This design was run with a modified .lib file in place of the original IHP SG13G2 PDK's. Gate delays, capacitances and power were changed (see the excerpt below), so these are not the results of the original IHP SG13G2. The PDK's .lef, .gds and wire RC files are unchanged.

<file path="config.mk">
export PLATFORM = ihp-sg13g2
export DESIGN_NAME = lsu_ctrl
export DESIGN_NICKNAME = d
export VERILOG_FILES = /design/src/rtl/lsu_pkg.sv /design/src/rtl/lsu_align.sv /design/src/rtl/lsu_ctrl.sv
export SDC_FILE = /design/constraint.sdc
export NUM_CORES = 1
export LEC_CHECK = 0
export BUFFER_PORTS_ARGS = -buffer_cell sg13g2_buf_2
export CAP_MARGIN = 10
export CORE_ASPECT_RATIO = 1.75
export CORE_MARGIN = 20
export CORE_UTILIZATION = 40
export DETAILED_ROUTE_END_ITERATION = 12
export LIB_FILES = /design/modified/sg13g2_stdcell_typ_1p20V_25C.lib
export SETUP_SLACK_MARGIN = 0.1
export SYNTH_ARGS = -nofsm -noshare
export SYNTH_HDL_FRONTEND = slang
export SYNTH_SLANG_ARGS = --single-unit
</file>
<file path="constraint.sdc">
create_clock -name i_clk -period 2.85 [get_ports i_clk]
set_clock_uncertainty 0.15 [all_clocks]
set_input_delay 0.285 -clock i_clk [delete_from_list [all_inputs] [get_ports i_clk]]
set_output_delay 0.285 -clock i_clk [all_outputs]
set_load 0.01 [all_outputs]
</file>
<file path="src/rtl/lsu_pkg.sv">
// -----------------------------------------------------------------------------
// lsu_pkg
// Shared definitions for the load/store sequencer:
//   - lsu_state_e : sequencer states
//   - F3_*        : RV32I load/store funct3 width/sign codes
//   - WORD_W      : memory word width (only 32 is supported)
//   - is_misaligned / is_illegal : request classification helpers
// -----------------------------------------------------------------------------
package lsu_pkg;

    localparam int WORD_W = 32;

    typedef enum logic [2:0] {
        IDLE  = 3'd0,
        READ  = 3'd1,
        CAP   = 3'd2,
        WRITE = 3'd3,
        RESP  = 3'd4
    } lsu_state_e;

    localparam logic [2:0] F3_B  = 3'b000;
    localparam logic [2:0] F3_H  = 3'b001;
    localparam logic [2:0] F3_W  = 3'b010;
    localparam logic [2:0] F3_BU = 3'b100;
    localparam logic [2:0] F3_HU = 3'b101;

    // Halfword needs addr[0]=0, word needs addr[1:0]=0; bytes are always aligned.
    function automatic logic is_misaligned(input logic [2:0] funct3,
                                           input logic [1:0] addr_lo);
        logic mis;
        case (funct3[1:0])
            2'b01:   mis = addr_lo[0];
            2'b10:   mis = (addr_lo != 2'b00);
            default: mis = 1'b0;
        endcase
        return mis;
    endfunction

    // Loads accept B/H/W/BU/HU; stores accept only B/H/W.
    function automatic logic is_illegal(input logic       we,
                                        input logic [2:0] funct3);
        logic ill;
        case (funct3)
            F3_B, F3_H, F3_W: ill = 1'b0;
            F3_BU, F3_HU:     ill = we;
            default:          ill = 1'b1;
        endcase
        return ill;
    endfunction

endpackage

</file>
<file path="src/rtl/lsu_align.sv">
// -----------------------------------------------------------------------------
// lsu_align
// Purely combinational lane logic for the load/store sequencer.
//   funct3     in  : width/sign code of the access
//   addr_lo    in  : byte offset within the word
//   rdata      in  : word read from memory
//   wdata      in  : right-aligned store payload
//   load_data  out : selected lane, sign/zero extended
//   merge_data out : read word with the store payload merged at its lane
// Halfword lanes are chosen by addr_lo[1] alone so that, when misalignment
// is not trapped, addr_lo[0] is simply ignored.
// -----------------------------------------------------------------------------
module lsu_align
    import lsu_pkg::*;
(
    input  logic [2:0]        funct3,
    input  logic [1:0]        addr_lo,
    input  logic [WORD_W-1:0] rdata,
    input  logic [WORD_W-1:0] wdata,
    output logic [WORD_W-1:0] load_data,
    output logic [WORD_W-1:0] merge_data
);

    logic [7:0]  byte_s;
    logic [15:0] half_s;

    // Load lane extraction and extension
    always_comb begin
        byte_s = rdata[{addr_lo, 3'b000} +: 8];
        if (addr_lo[1]) begin
            half_s = rdata[31:16];
        end else begin
            half_s = rdata[15:0];
        end
        case (funct3)
            F3_B:    load_data = {{24{byte_s[7]}}, byte_s};
            F3_BU:   load_data = {24'h000000, byte_s};
            F3_H:    load_data = {{16{half_s[15]}}, half_s};
            F3_HU:   load_data = {16'h0000, half_s};
            F3_W:    load_data = rdata;
            default: load_data = rdata;
        endcase
    end

    // Store lane merge into the read word
    always_comb begin
        merge_data = rdata;
        case (funct3[1:0])
            2'b00: begin
                merge_data[{addr_lo, 3'b000} +: 8] = wdata[7:0];
            end
            2'b01: begin
                if (addr_lo[1]) begin
                    merge_data[31:16] = wdata[15:0];
                end else begin
                    merge_data[15:0] = wdata[15:0];
                end
            end
            default: begin
                merge_data = wdata;
            end
        endcase
    end

endmodule

</file>
<file path="src/rtl/lsu_ctrl.sv">
// -----------------------------------------------------------------------------
// lsu_ctrl
// Load/store sequencer in front of a word-wide, synchronous-read data memory.
// Byte/halfword stores become read-modify-write; loads are lane-extracted and
// extended. The core is stalled through o_busy until o_done.
//
// Ports:
//   i_clk, i_reset     : clock (rising edge), async active-low reset
//   i_req/i_we/i_funct3/i_addr/i_wdata : request, sampled only in IDLE
//   o_rdata            : extended load result, held until the next load
//   o_done/o_err       : one-cycle completion pulse and its error flag
//   o_busy             : high from the cycle after acceptance to o_done
//   o_mem_addr/o_mem_wdata/o_mem_wren : dmem word address, data, write enable
//   i_mem_rdata        : dmem registered read data
//
// Configuration macro:
//   LSU_MISALIGN_TRAP_EN : when defined, misaligned halfword/word accesses
//                          complete with o_err=1. When undefined, halfwords
//                          use addr[1] only and words ignore addr[1:0].
//
// All outputs are registered; they are computed from the next state so that
// their timing matches the state they belong to.
// -----------------------------------------------------------------------------
module lsu_ctrl
    import lsu_pkg::*;
#(
    parameter int ADDR_W = 32,
    parameter int DATA_W = 32
) (
    input  logic              i_clk,
    input  logic              i_reset,
    input  logic              i_req,
    input  logic              i_we,
    input  logic [2:0]        i_funct3,
    input  logic [ADDR_W-1:0] i_addr,
    input  logic [DATA_W-1:0] i_wdata,
    output logic [DATA_W-1:0] o_rdata,
    output logic              o_done,
    output logic              o_err,
    output logic              o_busy,
    output logic [ADDR_W-1:0] o_mem_addr,
    output logic [DATA_W-1:0] o_mem_wdata,
    output logic              o_mem_wren,
    input  logic [DATA_W-1:0] i_mem_rdata
);

    lsu_state_e        state_r;
    lsu_state_e        next_state_s;

    logic [2:0]        funct3_r;
    logic              we_r;
    logic [1:0]        addr_lo_r;
    logic [DATA_W-1:0] wdata_r;

    logic              accept_s;
    logic              illegal_s;
    logic              misal_s;
    logic              req_err_s;
    logic [DATA_W-1:0] load_s;
    logic [DATA_W-1:0] merge_s;

    // Request classification at the IDLE sampling point
    always_comb begin
        accept_s  = (state_r == IDLE) && i_req;
        illegal_s = is_illegal(i_we, i_funct3);
`ifdef LSU_MISALIGN_TRAP_EN
        misal_s   = is_misaligned(i_funct3, i_addr[1:0]);
`else
        misal_s   = 1'b0;
`endif
        req_err_s = illegal_s | misal_s;
    end

    // Sequencer state register
    always_ff @(posedge i_clk or negedge i_reset) begin
        if (!i_reset) begin
            state_r <= IDLE;
        end else begin
            state_r <= next_state_s;
        end
    end

    // Sequencer next-state logic
    always_comb begin
        next_state_s = state_r;
        case (state_r)
            IDLE: begin
                if (accept_s) begin
                    if (req_err_s) begin
                        next_state_s = RESP;
                    end else if (i_we && (i_funct3 == F3_W)) begin
                        next_state_s = WRITE;
                    end else begin
                        next_state_s = READ;
                    end
                end else begin
                    next_state_s = IDLE;
                end
            end
            READ:    next_state_s = CAP;
            CAP: begin
                if (we_r) begin
                    next_state_s = WRITE;
                end else begin
                    next_state_s = RESP;
                end
            end
            WRITE:   next_state_s = RESP;
            RESP:    next_state_s = IDLE;
            default: next_state_s = IDLE;
        endcase
    end

    lsu_align u_align (
        .funct3     (funct3_r),
        .addr_lo    (addr_lo_r),
        .rdata      (i_mem_rdata),
        .wdata      (wdata_r),
        .load_data  (load_s),
        .merge_data (merge_s)
    );

    // Request latches, registered outputs and the RMW write buffer
    always_ff @(posedge i_clk or negedge i_reset) begin
        if (!i_reset) begin
            funct3_r    <= 3'b000;
            we_r        <= 1'b0;
            addr_lo_r   <= 2'b00;
            wdata_r     <= {DATA_W{1'b0}};
            o_rdata     <= {DATA_W{1'b0}};
            o_done      <= 1'b0;
            o_err       <= 1'b0;
            o_busy      <= 1'b0;
            o_mem_addr  <= {ADDR_W{1'b0}};
            o_mem_wdata <= {DATA_W{1'b0}};
            o_mem_wren  <= 1'b0;
        end else begin
            o_busy     <= (next_state_s != IDLE);
            o_done     <= (next_state_s == RESP);
            // Only an erroring request goes straight from IDLE to RESP.
            o_err      <= (state_r == IDLE) && (next_state_s == RESP);
            o_mem_wren <= (next_state_s == WRITE);

            if (accept_s) begin
                funct3_r  <= i_funct3;
                we_r      <= i_we;
                addr_lo_r <= i_addr[1:0];
                wdata_r   <= i_wdata;
                // Erroring requests leave the memory interface untouched.
                if (!req_err_s) begin
                    o_mem_addr <= {i_addr[ADDR_W-1:2], 2'b00};
                end
                if (!req_err_s && i_we && (i_funct3 == F3_W)) begin
                    o_mem_wdata <= i_wdata;
                end
            end

            if (state_r == CAP) begin
                if (we_r) begin
                    o_mem_wdata <= merge_s;
                end else begin
                    o_rdata <= load_s;
                end
            end
        end
    end

endmodule

</file>
<file path="ihp-sg13g2_excerpts/config.mk">
# Some lines of ihp-sg13g2/config.mk
# The design's config.mk overrides what is set with ?=.
export DONT_USE_CELLS += \
sg13g2_lgcp_1 \
sg13g2_sighold \
sg13g2_slgcp_1 \
sg13g2_dfrbp_2
export IO_PLACER_V ?= Metal2
export IO_PLACER_H ?= Metal3
export MIN_ROUTING_LAYER    ?= Metal2
export MAX_ROUTING_LAYER    ?= Metal5
</file>
<file path="ihp-sg13g2_excerpts/tech.lef">
# Some lines of ihp-sg13g2/lef/sg13g2_tech.lef
LAYER Metal1
  TYPE ROUTING ;
  DIRECTION HORIZONTAL ;
  PITCH 0.42 ;
  WIDTH 0.16 ;
END Metal1
LAYER Metal2
  TYPE ROUTING ;
  DIRECTION VERTICAL ;
  PITCH 0.48 ;
  WIDTH 0.20 ;
END Metal2
LAYER Metal3
  TYPE ROUTING ;
  DIRECTION HORIZONTAL ;
  PITCH 0.42 ;
  WIDTH 0.20 ;
END Metal3
LAYER Metal4
  TYPE ROUTING ;
  DIRECTION VERTICAL ;
  PITCH 0.48 ;
  WIDTH 0.20 ;
END Metal4
LAYER Metal5
  TYPE ROUTING ;
  DIRECTION HORIZONTAL ;
  PITCH 0.42 ;
  WIDTH 0.20 ;
END Metal5
# Some lines of ihp-sg13g2/lef/sg13g2_stdcell.lef
SITE CoreSite
  CLASS CORE ;
  SIZE 0.48 BY 3.78 ;
END CoreSite
</file>
<file path="ihp-sg13g2_excerpts/setRC.tcl">
# Some lines of ihp-sg13g2/setRC.tcl
# Resistance in kohm and capacitance in pF, per um of wire. Final timing uses extracted values instead.
set_layer_rc -layer Metal2 -resistance 2.53519E-03 -capacitance 1.69121E-04
set_layer_rc -layer Metal3 -resistance 1.54329E-03 -capacitance 1.82832E-04
set_layer_rc -layer Metal4 -resistance 6.31424E-04 -capacitance 1.66454E-04
set_layer_rc -layer Metal5 -resistance 6.84051E-04 -capacitance 8.57431E-05
set_wire_rc -signal -resistance 2.07259E-03 -capacitance 1.73072E-04
set_wire_rc -clock -resistance 2.48603E-03 -capacitance 1.44812E-04
</file>
<file path="ihp-sg13g2_excerpts/modified/cells.lib">
/* modified .lib: these are not the original PDK's values */
/* An excerpt, not the whole library; the values are the modified ones that the flow read. It holds,
   for a selection of cell families, the type with the most instances after synthesis of run 1. Some
   cells of the worst setup path after layout of run 1 are included. Some of that path's arcs have
   their delay table, with only the index points near the path's slews and loads. Of an arc's
   conditions, only those that set its delay on the path are kept. The other tables are samples, cut
   to their first index points. Everything else is left out. */
/* /design/modified/sg13g2_stdcell_typ_1p20V_25C.lib (modified) */
library (sg13g2_stdcell_typ_1p20V_25C) {
  delay_model : table_lookup;
  capacitive_load_unit (1,pf);
  leakage_power_unit : "1pW";
  time_unit : "1ns";
  voltage_unit : "1V";
  nom_voltage : 1.2;
  power_lut_template (POWER_7x7ds1) {
    variable_1 : input_transition_time;
    variable_2 : total_output_net_capacitance;
  }
  lu_table_template (TIMING_DELAY_7x7ds1) {
    variable_1 : input_net_transition;
    variable_2 : total_output_net_capacitance;
  }
  power_lut_template (passive_POWER_7x1ds1) {
    variable_1 : input_transition_time;
  }
  cell (sg13g2_a22oi_1) {
    area : 10.8486;
    cell_leakage_power : 99.9828;
    pin (Y) {
      direction : "output";
      function : "!((A1*A2)+(B1*B2))";
      timing () {
        related_pin : "B1";
        timing_sense : negative_unate;
        timing_type : combinational;
        when : "(A1 * !A2)";
        cell_rise (TIMING_DELAY_7x7ds1) {
          index_1 ("0.0966, 0.174");
          index_2 ("0.001, 0.0234");
          values ( \
            "0.113872, 0.292795", \
            "0.140989, 0.337524" \
          );
        }
      }
      internal_power () {
        related_pin : "B2";
        rise_power (POWER_7x7ds1) {
          index_1 ("0.0186, 0.0966");
          index_2 ("0.001, 0.0234, 0.039");
          values ( \
            "0.0025071, 0.00274384, 0.00273242", \
            "0.00225054, 0.00252477, 0.00258331" \
          );
        }
      }
    }
    pin (A1) {
      direction : "input";
      capacitance : 0.00375537;
    }
    pin (A2) {
      direction : "input";
      capacitance : 0.00374578;
    }
    pin (B1) {
      direction : "input";
      capacitance : 0.00367582;
    }
    pin (B2) {
      direction : "input";
      capacitance : 0.00364862;
    }
  }
  cell (sg13g2_and3_1) {
    area : 12.7008;
    cell_leakage_power : 123.196;
    pin (X) {
      direction : "output";
      function : "(A*B*C)";
      timing () {
        related_pin : "A";
        timing_sense : positive_unate;
        timing_type : combinational;
        cell_rise (TIMING_DELAY_7x7ds1) {
          index_1 ("0.0186, 0.0966, 0.174");
          index_2 ("0.001, 0.0234");
          values ( \
            "0.0916984, 0.168818", \
            "0.124134, 0.201774", \
            "0.147746, 0.226952" \
          );
        }
      }
    }
    pin (A) {
      direction : "input";
      capacitance : 0.00268786;
    }
    pin (B) {
      direction : "input";
      capacitance : 0.00266527;
    }
    pin (C) {
      direction : "input";
      capacitance : 0.00267383;
    }
  }
  cell (sg13g2_buf_1) {
    area : 7.2576;
    cell_leakage_power : 60.6744;
    pin (X) {
      direction : "output";
      function : "A";
      timing () {
        related_pin : "A";
        timing_sense : positive_unate;
        timing_type : combinational;
        cell_fall (TIMING_DELAY_7x7ds1) {
          index_1 ("0.0186, 0.0966, 0.174, 0.3294");
          index_2 ("0.0234, 0.039, 0.0648");
          values ( \
            "0.102496, 0.135635, 0.19016", \
            "0.135029, 0.168231, 0.222799", \
            "0.155291, 0.188596, 0.243309", \
            "0.18486, 0.218074, 0.272849" \
          );
        }
      }
    }
    pin (A) {
      direction : "input";
      capacitance : 0.00248973;
    }
  }
  cell (sg13g2_dfrbpq_1) {
    area : 48.9888;
    cell_leakage_power : 342.046;
    pin (Q) {
      direction : "output";
      function : "IQ";
      timing () {
        related_pin : "CLK";
        timing_sense : non_unate;
        timing_type : rising_edge;
        cell_rise (TIMING_DELAY_7x7ds1) {
          index_1 ("0.0186, 0.0966, 0.174");
          index_2 ("0.001, 0.0234, 0.039");
          values ( \
            "0.167254, 0.237065, 0.283413", \
            "0.207455, 0.277881, 0.324353", \
            "0.234921, 0.305218, 0.351678" \
          );
        }
      }
    }
    pin (CLK) {
      direction : "input";
      capacitance : 0.00362828;
      internal_power () {
        rise_power (passive_POWER_7x1ds1) {
          index_1 ("0.0186, 0.0966, 0.174");
          values ( \
            "0.00894791, 0.00863501, 0.00865639" \
          );
        }
      }
    }
    pin (D) {
      direction : "input";
      capacitance : 0.0018597;
    }
    pin (RESET_B) {
      direction : "input";
      capacitance : 0.00666352;
    }
    ff (IQ,IQN) {
      clear : "RESET_B'";
      clocked_on : "CLK";
      next_state : "D";
    }
  }
  cell (sg13g2_inv_1) {
    area : 5.4432;
    cell_leakage_power : 44.7323;
    pin (Y) {
      direction : "output";
      function : "!(A)";
      timing () {
        related_pin : "A";
        timing_sense : negative_unate;
        timing_type : combinational;
        cell_rise (TIMING_DELAY_7x7ds1) {
          index_1 ("0.0186, 0.0966");
          index_2 ("0.001, 0.0234");
          values ( \
            "0.0172743, 0.0713134", \
            "0.0334601, 0.106998" \
          );
        }
      }
    }
    pin (A) {
      direction : "input";
      capacitance : 0.00361299;
    }
  }
  cell (sg13g2_mux2_1) {
    area : 18.144;
    cell_leakage_power : 187.218;
    pin (X) {
      direction : "output";
      function : "(!S*A0)+(S*A1)";
      timing () {
        related_pin : "A0";
        timing_sense : positive_unate;
        timing_type : combinational;
        cell_rise (TIMING_DELAY_7x7ds1) {
          index_1 ("0.0186, 0.0966");
          index_2 ("0.001, 0.0234, 0.039");
          values ( \
            "0.0692086, 0.131073, 0.169959", \
            "0.100319, 0.162475, 0.201445" \
          );
        }
      }
      internal_power () {
        related_pin : "S";
        rise_power (POWER_7x7ds1) {
          index_1 ("0.0186, 0.0966, 0.174");
          index_2 ("0.001, 0.0234");
          values ( \
            "0.0130705, 0.0136186", \
            "0.012939, 0.0134593", \
            "0.0128941, 0.0133124" \
          );
        }
      }
    }
    pin (A0) {
      direction : "input";
      capacitance : 0.0025303;
    }
    pin (A1) {
      direction : "input";
      capacitance : 0.002625;
    }
    pin (S) {
      direction : "input";
      capacitance : 0.00459578;
    }
  }
  cell (sg13g2_nand2_1) {
    area : 7.2576;
    cell_leakage_power : 48.7474;
    pin (Y) {
      direction : "output";
      function : "!(A*B)";
      timing () {
        related_pin : "A";
        timing_sense : negative_unate;
        timing_type : combinational;
        cell_fall (TIMING_DELAY_7x7ds1) {
          index_1 ("0.0186, 0.0966, 0.174");
          index_2 ("0.001, 0.0234, 0.039");
          values ( \
            "0.0256269, 0.105521, 0.159701", \
            "0.0449915, 0.140759, 0.19565", \
            "0.0559068, 0.171018, 0.229661" \
          );
        }
      }
    }
    pin (A) {
      direction : "input";
      capacitance : 0.00253962;
    }
    pin (B) {
      direction : "input";
      capacitance : 0.00262075;
    }
  }
  cell (sg13g2_nor2_1) {
    area : 7.2576;
    cell_leakage_power : 48.9249;
    pin (Y) {
      direction : "output";
      function : "!(A+B)";
      timing () {
        related_pin : "B";
        timing_sense : negative_unate;
        timing_type : combinational;
        cell_fall (TIMING_DELAY_7x7ds1) {
          index_1 ("0.3294, 0.6408");
          index_2 ("0.0234, 0.039, 0.0648");
          values ( \
            "0.234337, 0.299029, 0.387068", \
            "0.320095, 0.408207, 0.524333" \
          );
        }
      }
    }
    pin (A) {
      direction : "input";
      capacitance : 0.00364882;
    }
    pin (B) {
      direction : "input";
      capacitance : 0.00350287;
    }
  }
  cell (sg13g2_o21ai_1) {
    area : 9.072;
    cell_leakage_power : 107.644;
    pin (Y) {
      direction : "output";
      function : "!((A1+A2)*B1)";
      timing () {
        related_pin : "A1";
        timing_sense : negative_unate;
        timing_type : combinational;
        cell_rise (TIMING_DELAY_7x7ds1) {
          index_1 ("0.0186, 0.0966");
          index_2 ("0.001, 0.0234, 0.039");
          values ( \
            "0.0614942, 0.205737, 0.304505", \
            "0.0877204, 0.235549, 0.334578" \
          );
        }
      }
    }
    pin (A1) {
      direction : "input";
      capacitance : 0.00289953;
    }
    pin (A2) {
      direction : "input";
      capacitance : 0.00287292;
    }
    pin (B1) {
      direction : "input";
      capacitance : 0.00276028;
    }
  }
  cell (sg13g2_or2_1) {
    area : 9.072;
    cell_leakage_power : 55.1496;
    pin (X) {
      direction : "output";
      function : "(A+B)";
      timing () {
        related_pin : "B";
        timing_sense : positive_unate;
        timing_type : combinational;
        cell_fall (TIMING_DELAY_7x7ds1) {
          index_1 ("0.0186, 0.0966");
          index_2 ("0.001, 0.0234, 0.039");
          values ( \
            "0.0868765, 0.152303, 0.188518", \
            "0.119157, 0.185457, 0.222" \
          );
        }
      }
    }
    pin (A) {
      direction : "input";
      capacitance : 0.00293781;
    }
    pin (B) {
      direction : "input";
      capacitance : 0.00273357;
    }
  }
  cell (sg13g2_tielo) {
    area : 7.2576;
    cell_leakage_power : 37.6012;
    pin (L_LO) {
      direction : "output";
      function : "0";
    }
  }
}
</file>
# results with the modified .lib
# Word level (Yosys, flattened, before mapping)
# Cells that the tools add are included.
[totals] register_bits=139 input_bits=103 word_cells=62
[op_classes] n_addsub=1 n_eq_ne=13 shifts=3 n_mux=16 n_bitwise=2 n_reduce_logical=15
[op_table] cell="2-to-1 mux 32 bit" count=4
[op_table] cell="case mux 32 bit (4 select lines)" count=1
[op_table] cell="case mux 32 bit (2 select lines)" count=1
[op_table] cell="2-to-1 mux 16 bit" count=3
[op_table] cell="bitwise mux 32 bit" count=1
[op_table] cell="variable shift 8 x 7 -> 32 bit (first input constant)" count=1
[op_table] cell="variable part select 32 x 6 -> 8 bit" count=1
[op_table] cell="variable part select 8 x 7 -> 32 bit" count=1
[op_table] cell="equality test 3 bit (second input constant)" count=5
[op_table] cell="equality test 3 x 2 -> 1 bit (second input constant)" count=4
[op_table] cell="case mux 3 bit (4 select lines)" count=1
[op_table] cell="equality test 3 x 1 -> 1 bit (second input constant)" count=3
[op_table] cell="zero test 3 bit" count=3
[op_table] cell="2-to-1 mux 3 bit" count=3
[op_table] cell="negation 5 -> 7 bit" count=1
[op_table] cell="logical AND 1 bit" count=5
[op_table] cell="AND reduction 2 bit" count=2
[op_table] cell="nonzero test 3 bit" count=1
[op_table] cell="OR reduction 3 bit" count=1
[op_table] cell="equality test 2 x 1 -> 1 bit (second input constant)" count=1
[op_table] cell="zero test 2 bit" count=1
[op_table] cell="2-to-1 mux 2 bit" count=1
[op_table] cell="NOT 1 bit" count=2
[op_table] cell="case mux 1 bit (2 select lines)" count=1
[op_table] cell="2 further kinds" count=2

# Depth between registers and ports, before layout
# Gate-level depths: netlist of run 1.
[logic_depth] ltp_word=10 ltp_mapped=9 ltp_nobuf=5

# Modules after synthesis
# Synthesis of run 1 repeated with hierarchy kept, for this count alone.
[hier_totals] cells_unflattened=576 area_unflattened_um2=12677.4
[by_module_without_submodules] mod="lsu_ctrl" instances=1 cells_per_inst=351 area_each_um2=10347.5
[by_module_without_submodules] mod="lsu_align" instances=1 cells_per_inst=225 area_each_um2=2330.0

# Worst setup path after synthesis of run 1
# OpenSTA, ideal clock, no wires.
[synth_timing] path_kind="reg2reg" startpoint="reg o_done (netlist name)" endpoint="reg o_mem_wdata[25]" setup_time_ns=0.129 arrival_ns=1.197 required_time_ns=2.571 setup_slack_ns=1.374 stages_incl_launch_ff=7 n_path_buf=1 path_cell_list="dfrbpq_1 > or2_1 > nor4_2 > nor2_1 > buf_1 > a221oi_1 > a21o_1"
[synth_lines] item="end signal, assigned" line="lsu_ctrl.sv:135" text="o_mem_wdata <= {DATA_W{1'b0}};"
[synth_lines] item="end signal, assigned" line="lsu_ctrl.sv:154" text="o_mem_wdata <= i_wdata;"
[synth_lines] item="end signal, assigned" line="lsu_ctrl.sv:160" text="o_mem_wdata <= merge_s;"
[synth_lines] item="end, declared" line="lsu_ctrl.sv:42" text="output logic [DATA_W-1:0] o_mem_wdata,"

# Worst setup path after layout of run 1
[layout_timing] startpoint="in i_funct3[2]" endpoint="reg o_mem_wdata[0]"
[layout_between] elab_chain_cells=10 elab_cells_between_ends=15 cone_classes="eq/ne (4); mux (5); reduce/logical (6)"
[layout_rtl] item="start, declared" line="lsu_ctrl.sv:34" text="input logic [2:0] i_funct3,"
[layout_rtl] item="equality test 3 x 2 -> 1 bit, or another cell as far along" line="lsu_pkg.sv:43, lsu_ctrl.sv:153"
[layout_rtl] item="OR reduction 3 bit or OR reduction 2 bit (tied branches)" line="lsu_pkg.sv:43" text="case (funct3)"
[layout_rtl] item="case mux 1 bit (2 select lines)" line="lsu_pkg.sv:43"
[layout_rtl] item="zero test 1 bit" line="lsu_ctrl.sv:153" text="if (!req_err_s && i_we && (i_funct3 == F3_W)) begin"
[layout_rtl] item="logical AND 1 bit" line="lsu_ctrl.sv:153"
[layout_rtl] item="logical AND 1 bit (*)" line="lsu_ctrl.sv:153"
[layout_rtl] item="2-to-1 mux 32 bit (*)" line="lsu_ctrl.sv:153"
[layout_rtl] item="2-to-1 mux 32 bit (*)" line="lsu_ctrl.sv:144" text="if (accept_s) begin"
[layout_rtl] item="2-to-1 mux 32 bit" line="lsu_ctrl.sv:159" text="if (we_r) begin"
[layout_rtl] item="2-to-1 mux 32 bit (*)" line="lsu_ctrl.sv:158" text="if (state_r == CAP) begin"
# Every way passes the cells marked *; elsewhere a longest branch is shown, timed or not.
# A chain may end at the register's enable or synchronous reset.

# Use of the excerpt's cells after synthesis of run 1
[synth_cell_usage] lib_cell="dfrbpq_1" count=138 total_area_um2=6760.5
[synth_cell_usage] lib_cell="mux2_1" count=85 total_area_um2=1542.2
[synth_cell_usage] lib_cell="a22oi_1" count=59 total_area_um2=640.1
[synth_cell_usage] lib_cell="buf_1" count=55 total_area_um2=399.2
[synth_cell_usage] lib_cell="nand2_1" count=53 total_area_um2=384.7
[synth_cell_usage] lib_cell="o21ai_1" count=29 total_area_um2=263.1
[synth_cell_usage] lib_cell="inv_1" count=28 total_area_um2=152.4
[synth_cell_usage] lib_cell="nor2_1" count=23 total_area_um2=166.9
[synth_cell_usage] lib_cell="or2_1" count=18 total_area_um2=163.3
[synth_cell_usage] lib_cell="and3_1" count=9 total_area_um2=114.3
[synth_cell_usage] lib_cell="tielo" count=1 total_area_um2=7.3
[synth_cell_usage] lib_cell="types not in the excerpt (13)" count=138 total_area_um2=1591.2
[synth_cell_usage] lib_cell="all cells" count=636 total_area_um2=12185.1

# Cell delays on the worst setup path of the routed design of run 1
# Extracted parasitics: loads include the wires, and delays are computed at the effective capacitance, not at the whole load.
[layout_path_start] path_kind="in2reg" port_arrival_ns=0.2850
[layout_path_arcs] lib_cell="dlygate4sd3_1" pins="A->X" edge_in_out="fall->fall" input_wire_delay_ns=0.0000 input_transition_ns=0.0000 output_load_pF=0.0039 arc_delay_ns=0.3409 out_arrival_ns=0.6259
[layout_path_arcs] lib_cell="buf_2" pins="A->X" edge_in_out="fall->fall" input_wire_delay_ns=0.0000 input_transition_ns=0.0375 output_load_pF=0.0112 arc_delay_ns=0.0794 out_arrival_ns=0.7053
[layout_path_arcs] lib_cell="or2_1" pins="B->X" edge_in_out="fall->fall" input_wire_delay_ns=0.0001 input_transition_ns=0.0285 output_load_pF=0.0128 arc_delay_ns=0.1254 out_arrival_ns=0.8308
[layout_path_arcs] lib_cell="nor4_2" pins="D->Y" edge_in_out="fall->rise" input_wire_delay_ns=0.0001 input_transition_ns=0.0560 output_load_pF=0.0319 arc_delay_ns=0.2976 out_arrival_ns=1.1285
[layout_path_arcs] lib_cell="nor2_1" pins="B->Y" edge_in_out="rise->fall" input_wire_delay_ns=0.0008 input_transition_ns=0.3592 output_load_pF=0.0286 arc_delay_ns=0.2648 out_arrival_ns=1.3941
[layout_path_arcs] lib_cell="buf_1" pins="A->X" edge_in_out="fall->fall" input_wire_delay_ns=0.0003 input_transition_ns=0.1869 output_load_pF=0.0329 arc_delay_ns=0.1775 out_arrival_ns=1.5720
[layout_path_arcs] lib_cell="buf_1" pins="A->X" edge_in_out="fall->fall" input_wire_delay_ns=0.0004 input_transition_ns=0.1034 output_load_pF=0.0274 arc_delay_ns=0.1450 out_arrival_ns=1.7174
[layout_path_arcs] lib_cell="buf_1" pins="A->X" edge_in_out="fall->fall" input_wire_delay_ns=0.0004 input_transition_ns=0.0865 output_load_pF=0.0470 arc_delay_ns=0.1805 out_arrival_ns=1.8983
[layout_path_arcs] lib_cell="a22oi_1" pins="B1->Y" edge_in_out="fall->rise" input_wire_delay_ns=0.0005 input_transition_ns=0.1427 output_load_pF=0.0072 arc_delay_ns=0.1827 out_arrival_ns=2.0815
[layout_path_arcs] lib_cell="nand2_1" pins="A->Y" edge_in_out="rise->fall" input_wire_delay_ns=0.0001 input_transition_ns=0.1470 output_load_pF=0.0080 arc_delay_ns=0.0860 out_arrival_ns=2.1675
[layout_capture] arrival_ns=2.1676 required_time_ns=2.9190 setup_slack_ns=0.7513

# results with the modified .lib
==> results of run 1 <==
[per-layer routing]
metal | part of all wire (%) | up-vias
Metal5 | 0.014 | -
Metal4 | 5.9 | 3
Metal3 | 42 | 204
Metal2 | 52 | 2973
Metal1 | - | 3121
[layout make-up]
class                   count  area, um2  share of cell area (%)
multi-input cells         413       4860                    28.6
clock inverters            10       54.4                   0.321
flip-flops and latches    138       6760                    39.8
repair buffers            357       3640                    21.4
clock buffers              49       1500                    8.86
inverters                  28        152                   0.898
tie cells                   2       14.5                  0.0855
[cell families after synthesis]
| logic type | after synthesis |
|---|---|
| buf+inv | 84 |
| flops | 138 |
| mux | 87 |
| other cells | 1 |
| simple gates | 174 |
| compound gates | 152 |
[power groups by stage]
stage / logic [mW] / clock network [mW] / registers, mW
finish: 3.06 / 2.61 / 3.62
global route: 3.31 / 2.72 / 3.70
CTS: 3.06 / 2.63 / 3.62
detailed placement: 2.98 / 0 / 3.62
global placement: 2.96 / 0 / 3.61
floorplan: 1.81 / 0 / 3.60
[critical path, cell delays in order]
cell           delay, ns
dlygate4sd3_1       0.34
buf_2               0.08
or2_1               0.13
nor4_2              0.30
nor2_1              0.26
buf_1               0.18
buf_1               0.14
buf_1               0.18
a22oi_1             0.18
nand2_1             0.09
[cell usage in the layout (no fill, tap or decap), types with 23 or more instances in the layout]
master,instances
buf_2,201
a22oi_1,59
buf_1,81
a21oi_1,25
dlygate4sd3_1,75
mux2_1,85
buf_8,33
a221oi_1,24
dfrbpq_1,138
nor2_1,23
o21ai_1,29
inv_1,38
nand2_1,53
[flip-flops by register name (all words and copies together), names as in the netlist]
register	cells
addr_lo_r	2
funct3_r	3
o_busy	1
o_done	1
o_err	1
o_mem_addr	30
o_mem_wdata	32
o_mem_wren	1
o_rdata	32
state_r	2
wdata_r	32
we_r	1
[stage by stage]
step	cells	area [um2]	utilization [%]	setup slack, ns
2_1_floorplan	637	12200	-	1.37
6_report	997	17000	56.9	0.751
5_1_grt	997	17000	56.9	0.628
4_1_cts	996	17000	56.9	0.799
3_3_place_gp	863	14200	47.6	0.896
3_5_place_dp	863	14200	47.6	0.823
[how the worst min path moves through the flow]
| stage | end | slack (ns) | start |
|---|---|---|---|
| 2_1_floorplan | wdata_r[30]$_DFFE_PN0P_ | 0.12 | wdata_r[30]$_DFFE_PN0P_ |
| 3_3_place_gp | wdata_r[28]$_DFFE_PN0P_ | 0.13 | wdata_r[28]$_DFFE_PN0P_ |
| 3_5_place_dp | wdata_r[24]$_DFFE_PN0P_ | 0.14 | wdata_r[24]$_DFFE_PN0P_ |
| 4_1_cts | o_rdata[23]$_DFFE_PN0P_ | 0.002 | i_mem_rdata[23] |
| 5_1_grt | o_rdata[23]$_DFFE_PN0P_ | 0.0003 | i_mem_rdata[23] |
| 6_report | o_rdata[23]$_DFFE_PN0P_ | 0.02 | i_mem_rdata[23] |
==> impl_results.html, run 1 <==
<table>
<tr><th>Metric</th><th>Value</th></tr>
<tr><th colspan="2">Status</th></tr>
<tr><td>Status</td><td>complete, but fails checks</td></tr>
<tr><td>Violated checks</td><td>max-fanout violations</td></tr>
<tr><th colspan="2">GRT</th></tr>
<tr><td>Global-route total usage across every layer</td><td>9.91%</td></tr>
<tr><td>Most Used Layer, Global Route</td><td>Metal2</td></tr>
<tr><td>Pin count of the biggest net entering global routing</td><td>17</td></tr>
<tr><td>Global routing Metal4 resource utilization</td><td>1.00%</td></tr>
<tr><td>Fraction of Metal2 tracks used by global routing</td><td>25.5%</td></tr>
<tr><td>Initial antenna violation count</td><td>0</td></tr>
<tr><td>Final global-route overflow total</td><td>0</td></tr>
<tr><td>Routing usage on Metal3</td><td>14.4%</td></tr>
<tr><td>Wire length of the first global-routing pass</td><td>50.0 mm</td></tr>
<tr><td>Number of global-route vias before repair</td><td>6496</td></tr>
<tr><th colspan="2">Critical path</th></tr>
<tr><td>Start point of the critical path</td><td>i_funct3[2]</td></tr>
<tr><td>CP required</td><td>2.92 ns</td></tr>
<tr><td>Reg2Reg Depth</td><td>8</td></tr>
<tr><td>Critical path startpoint category</td><td>primary input</td></tr>
<tr><td>Capturing point of the worst reg2reg path</td><td>o_mem_wdata[0]$_DFF_PN0_</td></tr>
<tr><td>Critical path start-end classification</td><td>primary input to flop</td></tr>
<tr><td>Launch instance of the worst register-to-register path</td><td>o_done$_DFF_PN0_</td></tr>
<tr><td>End of the critical path</td><td>o_mem_wdata[0]$_DFF_PN0_</td></tr>
<tr><td>Critical path peak fanout</td><td>8</td></tr>
<tr><td>Register-to-register setup slack</td><td>0.80 ns</td></tr>
<tr><td>Arrival time reported for the critical path endpoint</td><td>2.17 ns</td></tr>
<tr><td>Endpoint kind of the worst setup timing path</td><td>flop</td></tr>
<tr><th colspan="2">CTS</th></tr>
<tr><td>Resized cells post-CTS</td><td>0</td></tr>
<tr><td>Clk Latency, worst-skew pair</td><td>0.36 ns</td></tr>
<tr><td>Clock transition at the register clock pins on the worst setup and hold paths after CTS</td><td>0.03 ns</td></tr>
<tr><td>Sink Count</td><td>138</td></tr>
<tr><td>Buffer count from post-CTS setup fixing</td><td>0</td></tr>
<tr><td>Maximum buffer depth of the clock tree</td><td>3</td></tr>
<tr><td>Number of buffers created by CTS</td><td>49</td></tr>
<tr><td>CTS tree</td><td>done</td></tr>
<tr><td>Total number of H-tree levels</td><td>5</td></tr>
<tr><td>CTS root buf</td><td>buf_8</td></tr>
<tr><td>Post-CTS Hold Buffers</td><td>74</td></tr>
<tr><th colspan="2">Hold path</th></tr>
<tr><td>Path type of the worst min-delay path</td><td>primary input to flop</td></tr>
<tr><td>Number of cells on the worst hold path</td><td>3</td></tr>
<tr><th colspan="2">Logic synthesis</th></tr>
<tr><td>Combined area of all synthesized cells</td><td>12200 um2</td></tr>
<tr><td>Number of flip-flops and latches in the synthesized netlist</td><td>138</td></tr>
<tr><td>Mux contribution to synthesized area</td><td>13.3%</td></tr>
<tr><td>Number of cells produced by synthesis</td><td>636</td></tr>
<tr><td>Most used flip-flop cell after synthesis</td><td>dfrbpq_1</td></tr>
<tr><td>Xor and xnor area share after synthesis</td><td>0%</td></tr>
<tr><td>Area fraction in and, or, nand and nor cells after synthesis</td><td>12.9%</td></tr>
<tr><td>Leading cell type by number of instances after synthesis</td><td>dfrbpq_1</td></tr>
<tr><td>Mean instance size in the synthesized netlist</td><td>19.2 um2</td></tr>
<tr><td>Cell type with the highest aggregate area in the netlist</td><td>dfrbpq_1</td></tr>
<tr><td>Top post-synthesis cells by area</td><td>dfrbpq_1 (55%), mux2_1 (13%), a22oi_1 (5.3%)</td></tr>
<tr><td>Most instantiated cells after synthesis</td><td>dfrbpq_1 (138), mux2_1 (85), a22oi_1 (59)</td></tr>
<tr><td>Cell variety after synth</td><td>24</td></tr>
<tr><td>Main combinational cell family by area after synthesis</td><td>compound AO/OA/AOI/OAI gates</td></tr>
<tr><td>Top cell type's share of synthesized area</td><td>55.5%</td></tr>
<tr><td>Number of warnings reported in the yosys synthesis log</td><td>1</td></tr>
<tr><td>Complex-gate fraction of the synthesized area</td><td>13.7%</td></tr>
<tr><td>Sequential area share after synthesis</td><td>55.5%</td></tr>
<tr><th colspan="2">Power</th></tr>
<tr><td>Proportion of power drawn by combinational gates</td><td>33.0%</td></tr>
<tr><td>Internal Pwr Total</td><td>6.61 mW</td></tr>
<tr><td>Part of the total power dissipated in the clock network</td><td>28.1%</td></tr>
<tr><td>Sequential power share</td><td>39.0%</td></tr>
<tr><td>Power density over the cells</td><td>547 nW/um2</td></tr>
<tr><td>Power consumption</td><td>9.29 mW</td></tr>
<tr><td>Maximum vdd drop</td><td>7920 uV</td></tr>
<tr><td>Psw</td><td>2.67 mW</td></tr>
<tr><td>Static Leak</td><td>609 nW</td></tr>
<tr><td>Switch share</td><td>28.8%</td></tr>
<tr><th colspan="2">STA</th></tr>
<tr><td>Slew headroom</td><td>82.5%</td></tr>
<tr><td>TNS Setup</td><td>0 ns</td></tr>
<tr><td>Final number of hold-violating endpoints</td><td>0</td></tr>
<tr><td>Setup repair after global routing missed its margin</td><td>no</td></tr>
<tr><td>Final max-slew violation count</td><td>0</td></tr>
<tr><td>Final worst-path cycle share</td><td>73.6%</td></tr>
<tr><td>Worst hold slack</td><td>0.0195 ns</td></tr>
<tr><td>Count of final setup violators</td><td>0</td></tr>
<tr><td>Highest clock rate</td><td>476 MHz</td></tr>
<tr><td>Number of max-fanout violations in the final report</td><td>1</td></tr>
<tr><td>Worst-margin pin slew</td><td>0.439 ns</td></tr>
<tr><td>Shortest period the worst path allows</td><td>2.10 ns</td></tr>
<tr><th colspan="2">Flow run</th></tr>
<tr><td>Maximum Capacitance Violations</td><td>0</td></tr>
<tr><th colspan="2">Final layout</th></tr>
<tr><td>Fill cell count</td><td>1565</td></tr>
<tr><td>Area growth from synthesis to final layout</td><td>39.3%</td></tr>
<tr><td>Share of cells above drive strength 1</td><td>25.3%</td></tr>
<tr><td>Number of nets in the layout</td><td>1092</td></tr>
<tr><td>Total inserted antenna cells</td><td>0</td></tr>
<tr><th colspan="2">Detailed routing</th></tr>
<tr><td>Routed wl Metal3</td><td>14.5 mm</td></tr>
<tr><td>Average vias per placed instance</td><td>6.32</td></tr>
<tr><td>DR WL/cell</td><td>34.7 um</td></tr>
<tr><td>DR vias</td><td>6301</td></tr>
<tr><td>Final antenna-violating net count</td><td>0</td></tr>
<tr><td>First-pass detailed-route iteration total</td><td>4</td></tr>
<tr><td>Violation count after the first detailed-routing iteration</td><td>438</td></tr>
<tr><td>Total DRC errors in the routed layout</td><td>0</td></tr>
<tr><td>Length of routed Metal4 wiring</td><td>2.02 mm</td></tr>
<tr><td>Post-detailed-routing wire length</td><td>34.6 mm</td></tr>
<tr><td>Routed length on Metal2</td><td>18.1 mm</td></tr>
<tr><th colspan="2">Placement</th></tr>
<tr><td>Final Wtd Congestion</td><td>0.530</td></tr>
<tr><td>Port Buffers</td><td>200</td></tr>
<tr><td>Half-perimeter wire length after detailed placement</td><td>26.7 mm</td></tr>
<tr><th colspan="2">Die</th></tr>
<tr><td>Core region area</td><td>29800 um2</td></tr>
<tr><td>Starting utilization of the core area</td><td>40.9%</td></tr>
<tr><td>Area enclosed by the die boundary</td><td>46600 um2</td></tr>
<tr><td>Row Count</td><td>60</td></tr>
<tr><td>Number of top-level design ports</td><td>203</td></tr>
<tr><td>Number of well taps</td><td>0</td></tr>
<tr><td>Die span in x</td><td>172 um</td></tr>
<tr><td>Vertical die dimension</td><td>271 um</td></tr>
</table>
No activity file was read; power rests on OpenSTA's default activity.
==> run 2, diff against run 1 <==
--- a/config.mk
+++ b/config.mk
@@ -5,6 +5,7 @@
 export SDC_FILE = /design/constraint.sdc
 export NUM_CORES = 1
 export LEC_CHECK = 0
+export ABC_AREA = 1
 export BUFFER_PORTS_ARGS = -buffer_cell sg13g2_buf_2
 export CAP_MARGIN = 10
 export CORE_ASPECT_RATIO = 1.75
@@ -12,6 +13,7 @@
 export CORE_UTILIZATION = 40
 export DETAILED_ROUTE_END_ITERATION = 12
 export LIB_FILES = /design/modified/sg13g2_stdcell_typ_1p20V_25C.lib
+export PLACE_DENSITY = 0.65
 export SETUP_SLACK_MARGIN = 0.1
 export SYNTH_ARGS = -nofsm -noshare
 export SYNTH_HDL_FRONTEND = slang
==> constraint.sdc (replaced) <==
create_clock -name i_clk -period 1.76 [get_ports i_clk]
set_clock_uncertainty 0.15 [all_clocks]
set_input_delay 0.176 -clock i_clk [delete_from_list [all_inputs] [get_ports i_clk]]
set_output_delay 0.176 -clock i_clk [all_outputs]
set_load 0.01 [all_outputs]
# results with the modified .lib
==> impl_results.html, run 2 <==
<table>
<tr><th>Metric</th><th>Value</th></tr>
<tr><th colspan="2">Detailed routing</th></tr>
<tr><td>DR vias</td><td>7737 (+23%)</td></tr>
<tr><td>Average vias per placed instance</td><td>5.37 (-15%)</td></tr>
<tr><td>First-pass detailed-route iteration total</td><td>5 (+1)</td></tr>
<tr><td>Final antenna-violating net count</td><td>0 (unchanged)</td></tr>
<tr><td>Violation count after the first detailed-routing iteration</td><td>448 (+2.3%)</td></tr>
<tr><td>DR WL/cell</td><td>25.0 um (-28%)</td></tr>
<tr><td>Post-detailed-routing wire length</td><td>35.9 mm (+4.0%)</td></tr>
<tr><td>Total DRC errors in the routed layout</td><td>0 (unchanged)</td></tr>
<tr><th colspan="2">Power</th></tr>
<tr><td>Static Leak</td><td>691 nW (+14%)</td></tr>
<tr><td>Power density over the cells</td><td>782 nW/um2 (+43%)</td></tr>
<tr><td>Maximum vdd drop</td><td>29400 uV (+270%)</td></tr>
<tr><td>Power consumption</td><td>14.9 mW (+60%)</td></tr>
<tr><th colspan="2">Die</th></tr>
<tr><td>Vertical die dimension</td><td>287 um (+5.8%)</td></tr>
<tr><td>Die span in x</td><td>181 um (+5.3%)</td></tr>
<tr><td>Number of top-level design ports</td><td>203 (unchanged)</td></tr>
<tr><td>Starting utilization of the core area</td><td>40.9% (about the same)</td></tr>
<tr><td>Row Count</td><td>64 (+6.7%)</td></tr>
<tr><td>Core region area</td><td>34000 um2 (+14%)</td></tr>
<tr><td>Area enclosed by the die boundary</td><td>51900 um2 (+11%)</td></tr>
<tr><td>Number of well taps</td><td>0 (unchanged)</td></tr>
<tr><th colspan="2">Critical path</th></tr>
<tr><td>Start point of the critical path</td><td>o_done$_DFF_PN0_</td></tr>
<tr><td>Launch instance of the worst register-to-register path</td><td>o_done$_DFF_PN0_</td></tr>
<tr><td>Critical path peak fanout</td><td>8 (unchanged)</td></tr>
<tr><td>Endpoint kind of the worst setup timing path</td><td>flop</td></tr>
<tr><td>Reg2Reg Depth</td><td>8 (unchanged)</td></tr>
<tr><td>Critical path start-end classification</td><td>flop to flop</td></tr>
<tr><td>Arrival time reported for the critical path endpoint</td><td>1.52 ns (-0.65 ns)</td></tr>
<tr><td>Critical path startpoint category</td><td>flop</td></tr>
<tr><td>CP required</td><td>1.83 ns (-1.09 ns)</td></tr>
<tr><th colspan="2">Logic synthesis</th></tr>
<tr><td>Cell variety after synth</td><td>22 (-8.3%)</td></tr>
<tr><td>Number of cells produced by synthesis</td><td>1034 (+63%)</td></tr>
<tr><td>Most instantiated cells after synthesis</td><td>nand2_1 (413), inv_1 (142), dfrbpq_1 (138)</td></tr>
<tr><td>Top post-synthesis cells by area</td><td>dfrbpq_1 (49%), nand2_1 (22%), nand3_1 (6.0%)</td></tr>
<tr><td>Top cell type's share of synthesized area</td><td>48.6% (-6.9 points)</td></tr>
<tr><td>Mean instance size in the synthesized netlist</td><td>13.5 um2 (-30%)</td></tr>
<tr><td>Most used flip-flop cell after synthesis</td><td>dfrbpq_1</td></tr>
<tr><td>Main combinational cell family by area after synthesis</td><td>simple AND/OR/NAND/NOR gates</td></tr>
<tr><td>Area fraction in and, or, nand and nor cells after synthesis</td><td>33.4% (+21 points)</td></tr>
<tr><td>Xor and xnor area share after synthesis</td><td>0% (unchanged)</td></tr>
<tr><td>Cell type with the highest aggregate area in the netlist</td><td>dfrbpq_1</td></tr>
<tr><td>Combined area of all synthesized cells</td><td>13900 um2 (+14%)</td></tr>
<tr><td>Number of flip-flops and latches in the synthesized netlist</td><td>138 (unchanged)</td></tr>
<tr><td>Number of warnings reported in the yosys synthesis log</td><td>1 (unchanged)</td></tr>
<tr><td>Mux contribution to synthesized area</td><td>0.522% (-13 points)</td></tr>
<tr><td>Complex-gate fraction of the synthesized area</td><td>5.83% (-7.9 points)</td></tr>
<tr><td>Sequential area share after synthesis</td><td>48.6% (-6.9 points)</td></tr>
<tr><td>Leading cell type by number of instances after synthesis</td><td>nand2_1</td></tr>
<tr><th colspan="2">STA</th></tr>
<tr><td>Count of final setup violators</td><td>0 (unchanged)</td></tr>
<tr><td>Final max-slew violation count</td><td>0 (unchanged)</td></tr>
<tr><td>Worst hold slack</td><td>0.0794 ns (+0.0599 ns)</td></tr>
<tr><td>Final number of hold-violating endpoints</td><td>0 (unchanged)</td></tr>
<tr><td>Number of max-fanout violations in the final report</td><td>1 (unchanged)</td></tr>
<tr><td>Setup slack of the critical path after layout</td><td>0.314 ns (-0.437 ns)</td></tr>
<tr><td>Slew headroom</td><td>88.3% (+5.8 points)</td></tr>
<tr><td>Shortest period the worst path allows</td><td>1.45 ns</td></tr>
<tr><td>TNS Setup</td><td>0 ns (unchanged)</td></tr>
<tr><td>Final worst-path cycle share</td><td>82.1%</td></tr>
<tr><td>Setup repair after global routing missed its margin</td><td>no</td></tr>
<tr><td>Highest clock rate</td><td>692 MHz</td></tr>
<tr><td>Worst-margin pin slew</td><td>0.294 ns (-0.145 ns)</td></tr>
<tr><th colspan="2">Flow run</th></tr>
<tr><td>Maximum Capacitance Violations</td><td>0 (unchanged)</td></tr>
<tr><th colspan="2">Final layout</th></tr>
<tr><td>Number of nets in the layout</td><td>1535 (+41%)</td></tr>
<tr><td>Total inserted antenna cells</td><td>0 (unchanged)</td></tr>
<tr><td>Largest registers</td><td>o_mem_wdata x32, o_rdata x32, wdata_r x32</td></tr>
<tr><td>Most common cell after layout, fill and taps aside</td><td>nand2_1</td></tr>
<tr><td>Area growth from synthesis to final layout</td><td>36.5%</td></tr>
<tr><td>Post-Route Utilization</td><td>55.8% (-1.1 points)</td></tr>
<tr><td>Leading cell types in the layout, fill and taps excluded</td><td>nand2_1 (413), buf_2 (207), inv_1 (152)</td></tr>
<tr><td>Share of cells above drive strength 1</td><td>19.3% (-6.0 points)</td></tr>
<tr><th colspan="2">GRT</th></tr>
<tr><td>Final global-route overflow total</td><td>0 (unchanged)</td></tr>
<tr><td>Initial antenna violation count</td><td>0 (unchanged)</td></tr>
<tr><td>Number of global-route vias before repair</td><td>7588 (+17%)</td></tr>
<tr><td>Global-route total usage across every layer</td><td>9.34% (-0.57 points)</td></tr>
<tr><td>Pin count of the biggest net entering global routing</td><td>17 (unchanged)</td></tr>
<tr><td>Wire length of the first global-routing pass</td><td>53.7 mm (+7.3%)</td></tr>
<tr><th colspan="2">CTS</th></tr>
<tr><td>Resized cells post-CTS</td><td>0 (unchanged)</td></tr>
<tr><td>Number of buffers created by CTS</td><td>49 (unchanged)</td></tr>
<tr><td>Total number of H-tree levels</td><td>5 (unchanged)</td></tr>
<tr><td>Maximum buffer depth of the clock tree</td><td>3 (unchanged)</td></tr>
<tr><td>Sink Count</td><td>138 (unchanged)</td></tr>
<tr><td>CTS tree</td><td>done</td></tr>
<tr><td>CTS root buf</td><td>buf_8</td></tr>
<tr><td>Clock transition at the register clock pins on the worst setup and hold paths after CTS</td><td>0.02 ns (about the same)</td></tr>
<tr><td>Clk Latency, worst-skew pair</td><td>0.37 ns (about the same)</td></tr>
<tr><th colspan="2">Status</th></tr>
<tr><td>Status</td><td>complete, but fails checks</td></tr>
<tr><td>Violated checks</td><td>max-fanout violations</td></tr>
<tr><th colspan="2">Hold path</th></tr>
<tr><td>Path type of the worst min-delay path</td><td>primary input to flop</td></tr>
<tr><td>Start point of the worst hold path</td><td>i_req</td></tr>
<tr><td>Number of cells on the worst hold path</td><td>6 (+3)</td></tr>
<tr><th colspan="2">Placement</th></tr>
<tr><td>Port Buffers</td><td>200 (unchanged)</td></tr>
<tr><td>Final Wtd Congestion</td><td>0.574 (+8.4%)</td></tr>
<tr><td>Half-perimeter wire length after detailed placement</td><td>28.0 mm (+5.0%)</td></tr>
<tr><td>Pre-CTS WS</td><td>0.338 ns (-0.485 ns)</td></tr>
</table>
-- run 2: cell families (layout without fill, tap and decap cells) --
family	after synthesis	in the layout
other	1	2
AOI/OAI and AO/OA	89	89
DFF	138	138
and+or+nand+nor	592	592
muxes	4	4
buffers and inverters	210	615
-- run 2: routing by layer --
metal   routed length [um]  global-route usage [%]  vias up
Metal5                   4                       0        -
Metal4                1470                  0.0615        2
Metal3               15200                    13.7      214
Metal2               19200                    25.0     3452
Metal1                   -                       -     4069
-- run 2: final cells by class --
cell class	count	area (um2)
multi-input cells	685	5530
inverters	151	864
flip-flops and latches	138	6760
clock inverters	10	54.4
clock buffers	49	1500
repair buffers	405	4270
tie cells	2	14.5
fillers	1901	15000
-- run 2: path summary, 6_finish.rpt --
kind,endpoint,slack (ns)
setup / recovery,wdata_r[12]$_DFFE_PN0P_,0.31
hold / removal,wdata_r[21]$_DFFE_PN0P_,0.08
setup reg to reg,wdata_r[12]$_DFFE_PN0P_,0.31
hold reg to reg,o_mem_addr[24]$_DFFE_PN0P_,0.14
max in group asynchronous,o_done$_DFF_PN0_,0.60
min in group asynchronous,wdata_r[8]$_DFFE_PN0P_,0.38
-- run 2: critical path: stages (launching register included) --
cell and delay (ns):
dfrbpq_1 0.22, nor2_2 0.10, nand2_1 0.22, inv_8 0.04, buf_1 0.15, buf_1 0.15
buf_1 0.15, nand2_1 0.07, o21ai_1 0.04
-- run 2: power breakdown --
group	switching (mW)	internal, mW
Sequential	0.551	5.12
Combinational	2.62	2.32
Clock	1.31	2.93
-- run 2: stage by stage --
stage / cell area [um2] / instances
after floorplan: 13900 / 1035
after global placement: 15800 / 1279
after detailed placement: 15800 / 1280
after CTS: 19000 / 1439
after global routing: 19000 / 1440
final: 19000 / 1440
-- run 2: repair_timing --
| action | in CTS | in global routing |
|---|---|---|
| endpoints found under the hold margin | 134 | 1 |
| setup buffers | 0 | 0 |
| setup endpoints to repair | 0 | 0 |
| hold buffers | 100 | 1 |
==> run 3, diff against run 2 <==
--- a/config.mk
+++ b/config.mk
@@ -13,7 +13,6 @@
 export CORE_UTILIZATION = 40
 export DETAILED_ROUTE_END_ITERATION = 12
 export LIB_FILES = /design/modified/sg13g2_stdcell_typ_1p20V_25C.lib
-export PLACE_DENSITY = 0.65
 export SETUP_SLACK_MARGIN = 0.1
 export SYNTH_ARGS = -nofsm -noshare
 export SYNTH_HDL_FRONTEND = slang
==> constraint.sdc (replaced) <==
create_clock -name i_clk -period 1.4 [get_ports i_clk]
set_clock_uncertainty 0.15 [all_clocks]
set_input_delay 0.14 -clock i_clk [delete_from_list [all_inputs] [get_ports i_clk]]
set_output_delay 0.14 -clock i_clk [all_outputs]
set_load 0.01 [all_outputs]
# results with the modified .lib
==> impl_results.html, run 3 (synthesized netlist as in run 2, its figures left out) <==
<table>
<tr><th>Metric</th><th>Value</th></tr>
<tr><th colspan="2">Status</th></tr>
<tr><td>Status</td><td>complete, but fails checks</td></tr>
<tr><td>Violated checks</td><td>max-fanout violations</td></tr>
<tr><th colspan="2">STA</th></tr>
<tr><td>Worst hold slack</td><td>0.139 ns (+0.0594 ns)</td></tr>
<tr><td>Count of final setup violators</td><td>0 (unchanged)</td></tr>
<tr><td>TNS Setup</td><td>0 ns (unchanged)</td></tr>
<tr><td>Worst-margin pin slew</td><td>0.288 ns (-0.00600 ns)</td></tr>
<tr><td>Final max-slew violation count</td><td>0 (unchanged)</td></tr>
<tr><td>Setup repair after global routing missed its margin</td><td>yes</td></tr>
<tr><td>Final worst-path cycle share</td><td>86.7% (+4.6 points)</td></tr>
<tr><td>Number of max-fanout violations in the final report</td><td>1 (unchanged)</td></tr>
<tr><td>Shortest period the worst path allows</td><td>1.21 ns (-0.231 ns)</td></tr>
<tr><td>Slew headroom</td><td>88.5% (+0.24 points)</td></tr>
<tr><td>Final number of hold-violating endpoints</td><td>0 (unchanged)</td></tr>
<tr><td>Highest clock rate</td><td>823 MHz (+19%)</td></tr>
<tr><th colspan="2">Detailed routing</th></tr>
<tr><td>Routed length on Metal2</td><td>19.1 mm (-0.57%)</td></tr>
<tr><td>Average vias per placed instance</td><td>5.38 (+0.15%)</td></tr>
<tr><td>Routed wl Metal3</td><td>15.6 mm (+2.7%)</td></tr>
<tr><td>First-pass detailed-route iteration total</td><td>5 (unchanged)</td></tr>
<tr><td>DR WL/cell</td><td>25.1 um (+0.53%)</td></tr>
<tr><td>Length of routed Metal4 wiring</td><td>1.68 mm (+14%)</td></tr>
<tr><td>DR vias</td><td>7813 (+0.98%)</td></tr>
<tr><td>Total DRC errors in the routed layout</td><td>0 (unchanged)</td></tr>
<tr><td>Final antenna-violating net count</td><td>0 (unchanged)</td></tr>
<tr><td>Post-detailed-routing wire length</td><td>36.4 mm (+1.4%)</td></tr>
<tr><td>Violation count after the first detailed-routing iteration</td><td>433 (-3.3%)</td></tr>
<tr><th colspan="2">Final layout</th></tr>
<tr><td>Cell area after layout</td><td>19300 um2 (+1.4%)</td></tr>
<tr><td>Post-Route Utilization</td><td>56.6% (+0.79 points)</td></tr>
<tr><td>Most common cell after layout, fill and taps aside</td><td>nand2_1</td></tr>
<tr><td>Share of cells above drive strength 1</td><td>22.3% (+3.0 points)</td></tr>
<tr><td>Leading cell types in the layout, fill and taps excluded</td><td>nand2_1 (408), buf_2 (232), inv_1 (151)</td></tr>
<tr><td>Area growth from synthesis to final layout</td><td>38.5%</td></tr>
<tr><td>Non-filler cells in the finished layout</td><td>1452 (+0.83%)</td></tr>
<tr><td>Number of nets in the layout</td><td>1547 (+0.78%)</td></tr>
<tr><td>Total inserted antenna cells</td><td>0 (unchanged)</td></tr>
<tr><td>Largest registers</td><td>o_mem_wdata x32, o_rdata x32, wdata_r x32</td></tr>
<tr><th colspan="2">Critical path</th></tr>
<tr><td>Critical path peak fanout</td><td>7 (-1)</td></tr>
<tr><td>CP required</td><td>1.49 ns (-0.34 ns)</td></tr>
<tr><td>Critical path start-end classification</td><td>flop to flop</td></tr>
<tr><td>Endpoint kind of the worst setup timing path</td><td>flop</td></tr>
<tr><td>Arrival time reported for the critical path endpoint</td><td>1.30 ns (-0.22 ns)</td></tr>
<tr><td>Critical path startpoint category</td><td>flop</td></tr>
<tr><td>Register-to-register setup slack</td><td>0.19 ns (-0.13 ns)</td></tr>
<tr><th colspan="2">Power</th></tr>
<tr><td>Part of the total power dissipated in the clock network</td><td>28.1% (-0.5 points)</td></tr>
<tr><td>Psw</td><td>5.76 mW (+28%)</td></tr>
<tr><td>Maximum vdd drop</td><td>25500 uV (-13%)</td></tr>
<tr><td>Power density over the cells</td><td>985 nW/um2 (+26%)</td></tr>
<tr><td>Internal Pwr Total</td><td>13.2 mW (+27%)</td></tr>
<tr><td>Sequential power share</td><td>37.5% (-0.7 points)</td></tr>
<tr><td>Proportion of power drawn by combinational gates</td><td>34.3% (+1.1 points)</td></tr>
<tr><td>Static Leak</td><td>679 nW (-1.8%)</td></tr>
<tr><td>Switch share</td><td>30.4% (+0.17 points)</td></tr>
<tr><th colspan="2">CTS</th></tr>
<tr><td>Total number of H-tree levels</td><td>5 (unchanged)</td></tr>
<tr><td>Sink Count</td><td>138 (unchanged)</td></tr>
<tr><td>Number of buffers created by CTS</td><td>49 (unchanged)</td></tr>
<tr><td>Clk Latency, worst-skew pair</td><td>0.37 ns (about the same)</td></tr>
<tr><td>CTS root buf</td><td>buf_8</td></tr>
<tr><td>Clock transition at the register clock pins on the worst setup and hold paths after CTS</td><td>0.03 ns (about the same)</td></tr>
<tr><td>CTS tree</td><td>done</td></tr>
<tr><td>Maximum buffer depth of the clock tree</td><td>3 (unchanged)</td></tr>
<tr><th colspan="2">Placement</th></tr>
<tr><td>Final Wtd Congestion</td><td>0.573 (-0.19%)</td></tr>
<tr><td>Placement-stage cell area</td><td>15900 um2 (+0.69%)</td></tr>
<tr><td>Half-perimeter wire length after detailed placement</td><td>28.2 mm (+0.38%)</td></tr>
<tr><td>Total placed cells including tap cells</td><td>1285 (+0.39%)</td></tr>
<tr><td>Port Buffers</td><td>200 (unchanged)</td></tr>
<tr><th colspan="2">Die</th></tr>
<tr><td>Row Count</td><td>64 (unchanged)</td></tr>
<tr><td>Number of well taps</td><td>0 (unchanged)</td></tr>
<tr><td>Number of top-level design ports</td><td>203 (unchanged)</td></tr>
<tr><td>Starting utilization of the core area</td><td>40.9% (unchanged)</td></tr>
<tr><td>Die span in x</td><td>181 um (unchanged)</td></tr>
<tr><td>Vertical die dimension</td><td>287 um (unchanged)</td></tr>
<tr><td>Area enclosed by the die boundary</td><td>51900 um2 (unchanged)</td></tr>
<tr><td>Core region area</td><td>34000 um2 (unchanged)</td></tr>
<tr><th colspan="2">GRT</th></tr>
<tr><td>Global routing Metal4 resource utilization</td><td>0.588% (+0.53 points)</td></tr>
<tr><td>Initial antenna violation count</td><td>0 (unchanged)</td></tr>
<tr><td>Global-route total usage across every layer</td><td>9.48% (+0.14 points)</td></tr>
<tr><td>Final global-route overflow total</td><td>0 (unchanged)</td></tr>
<tr><td>Number of global-route vias before repair</td><td>7920 (+4.4%)</td></tr>
<tr><td>Wire length of the first global-routing pass</td><td>54.8 mm (+2.1%)</td></tr>
<tr><td>Fraction of Metal2 tracks used by global routing</td><td>24.4% (-0.56 points)</td></tr>
<tr><td>Routing usage on Metal3</td><td>14.3% (+0.52 points)</td></tr>
<tr><td>Pin count of the biggest net entering global routing</td><td>17 (unchanged)</td></tr>
<tr><td>Most Used Layer, Global Route</td><td>Metal2</td></tr>
<tr><th colspan="2">Hold path</th></tr>
<tr><td>Path type of the worst min-delay path</td><td>flop to flop</td></tr>
<tr><th colspan="2">Flow run</th></tr>
<tr><td>Maximum Capacitance Violations</td><td>0 (unchanged)</td></tr>
</table>
-- run 3: cell count changes in the layout (fill, tap and decap cells not counted), moves of 5 or more --
cell     before  now
buf_1        94   73
nand2_1     413  408
buf_2       207  232
nand2_2       6   11
-- run 3: cell type report --
cell class | count | area, um2
flip-flops and latches | 138 | 6770
inverters | 151 | 865
clock inverters | 10 | 54.4
fillers | 1924 | 14800
tie cells | 2 | 14.5
multi-input cells | 685 | 5560
clock buffers | 49 | 1500
repair buffers | 417 | 4500
-- run 3: through the flow --
stage | setup slack, ns | total power [mW]
2_1_floorplan | 0.271 | 11.1
4_1_cts | 0.107 | 18.9
3_3_place_gp | 0.0935 | 13.2
6_report | 0.186 | 19.0
5_1_grt | 0.0926 | 20.1
3_5_place_dp | 0.0680 | 13.3
-- run 3: repair_timing --
item | 4_1_cts | 5_1_grt
setup buffers | 4 | 2
endpoints found under the setup margin | 24 | 91
endpoints found under the hold margin | 138 | 0
gates resized for setup | 2 | 31
hold buffers | 102 | 0
pin swaps | 1 | 5
-- run 3: metal layers --
| layer | part of all wire [%] | vias to the layer above |
|---|---|---|
| Metal1 | - | 4099 |
| Metal2 | 52 | 3502 |
| Metal3 | 43 | 212 |
| Metal4 | 4.6 | 0 |
| Metal5 | 0 | - |
-- run 3: path summary, 6_finish.rpt --
path                                     startpoint                        end  depth (start not counted)
hold reg to reg             wdata_r[29]$_DFFE_PN0P_    wdata_r[29]$_DFFE_PN0P_                          2
max in group asynchronous                   i_reset     wdata_r[8]$_DFFE_PN0P_                          4
setup reg to reg           addr_lo_r[1]$_DFFE_PN0P_  o_mem_wdata[11]$_DFF_PN0_                          9
setup / recovery           addr_lo_r[1]$_DFFE_PN0P_  o_mem_wdata[11]$_DFF_PN0_                          9
hold / removal              wdata_r[29]$_DFFE_PN0P_    wdata_r[29]$_DFFE_PN0P_                          2
min in group asynchronous                   i_reset    o_rdata[13]$_DFFE_PN0P_                          3
-- run 3: worst max-delay path, cell delays in order, from the launching register on --
cell and delay [ns]:
dfrbpq_1 0.19, inv_1 0.10, nand2_1 0.16, buf_2 0.14
buf_1 0.10, o21ai_1 0.08, nand2_1 0.05, nand3_1 0.05
nand2_1 0.05, nand3_1 0.03
-- run 3: power by group through the flow --
stage                     sequential [mW]  combinational, mW  clock (mW)
after floorplan                      7.20               3.87           0
after global placement               7.11               6.11           0
after detailed placement             7.13               6.19           0
after CTS                            7.12               6.43        5.38
after global routing                 7.27               7.24        5.60
final                                7.12               6.52        5.34
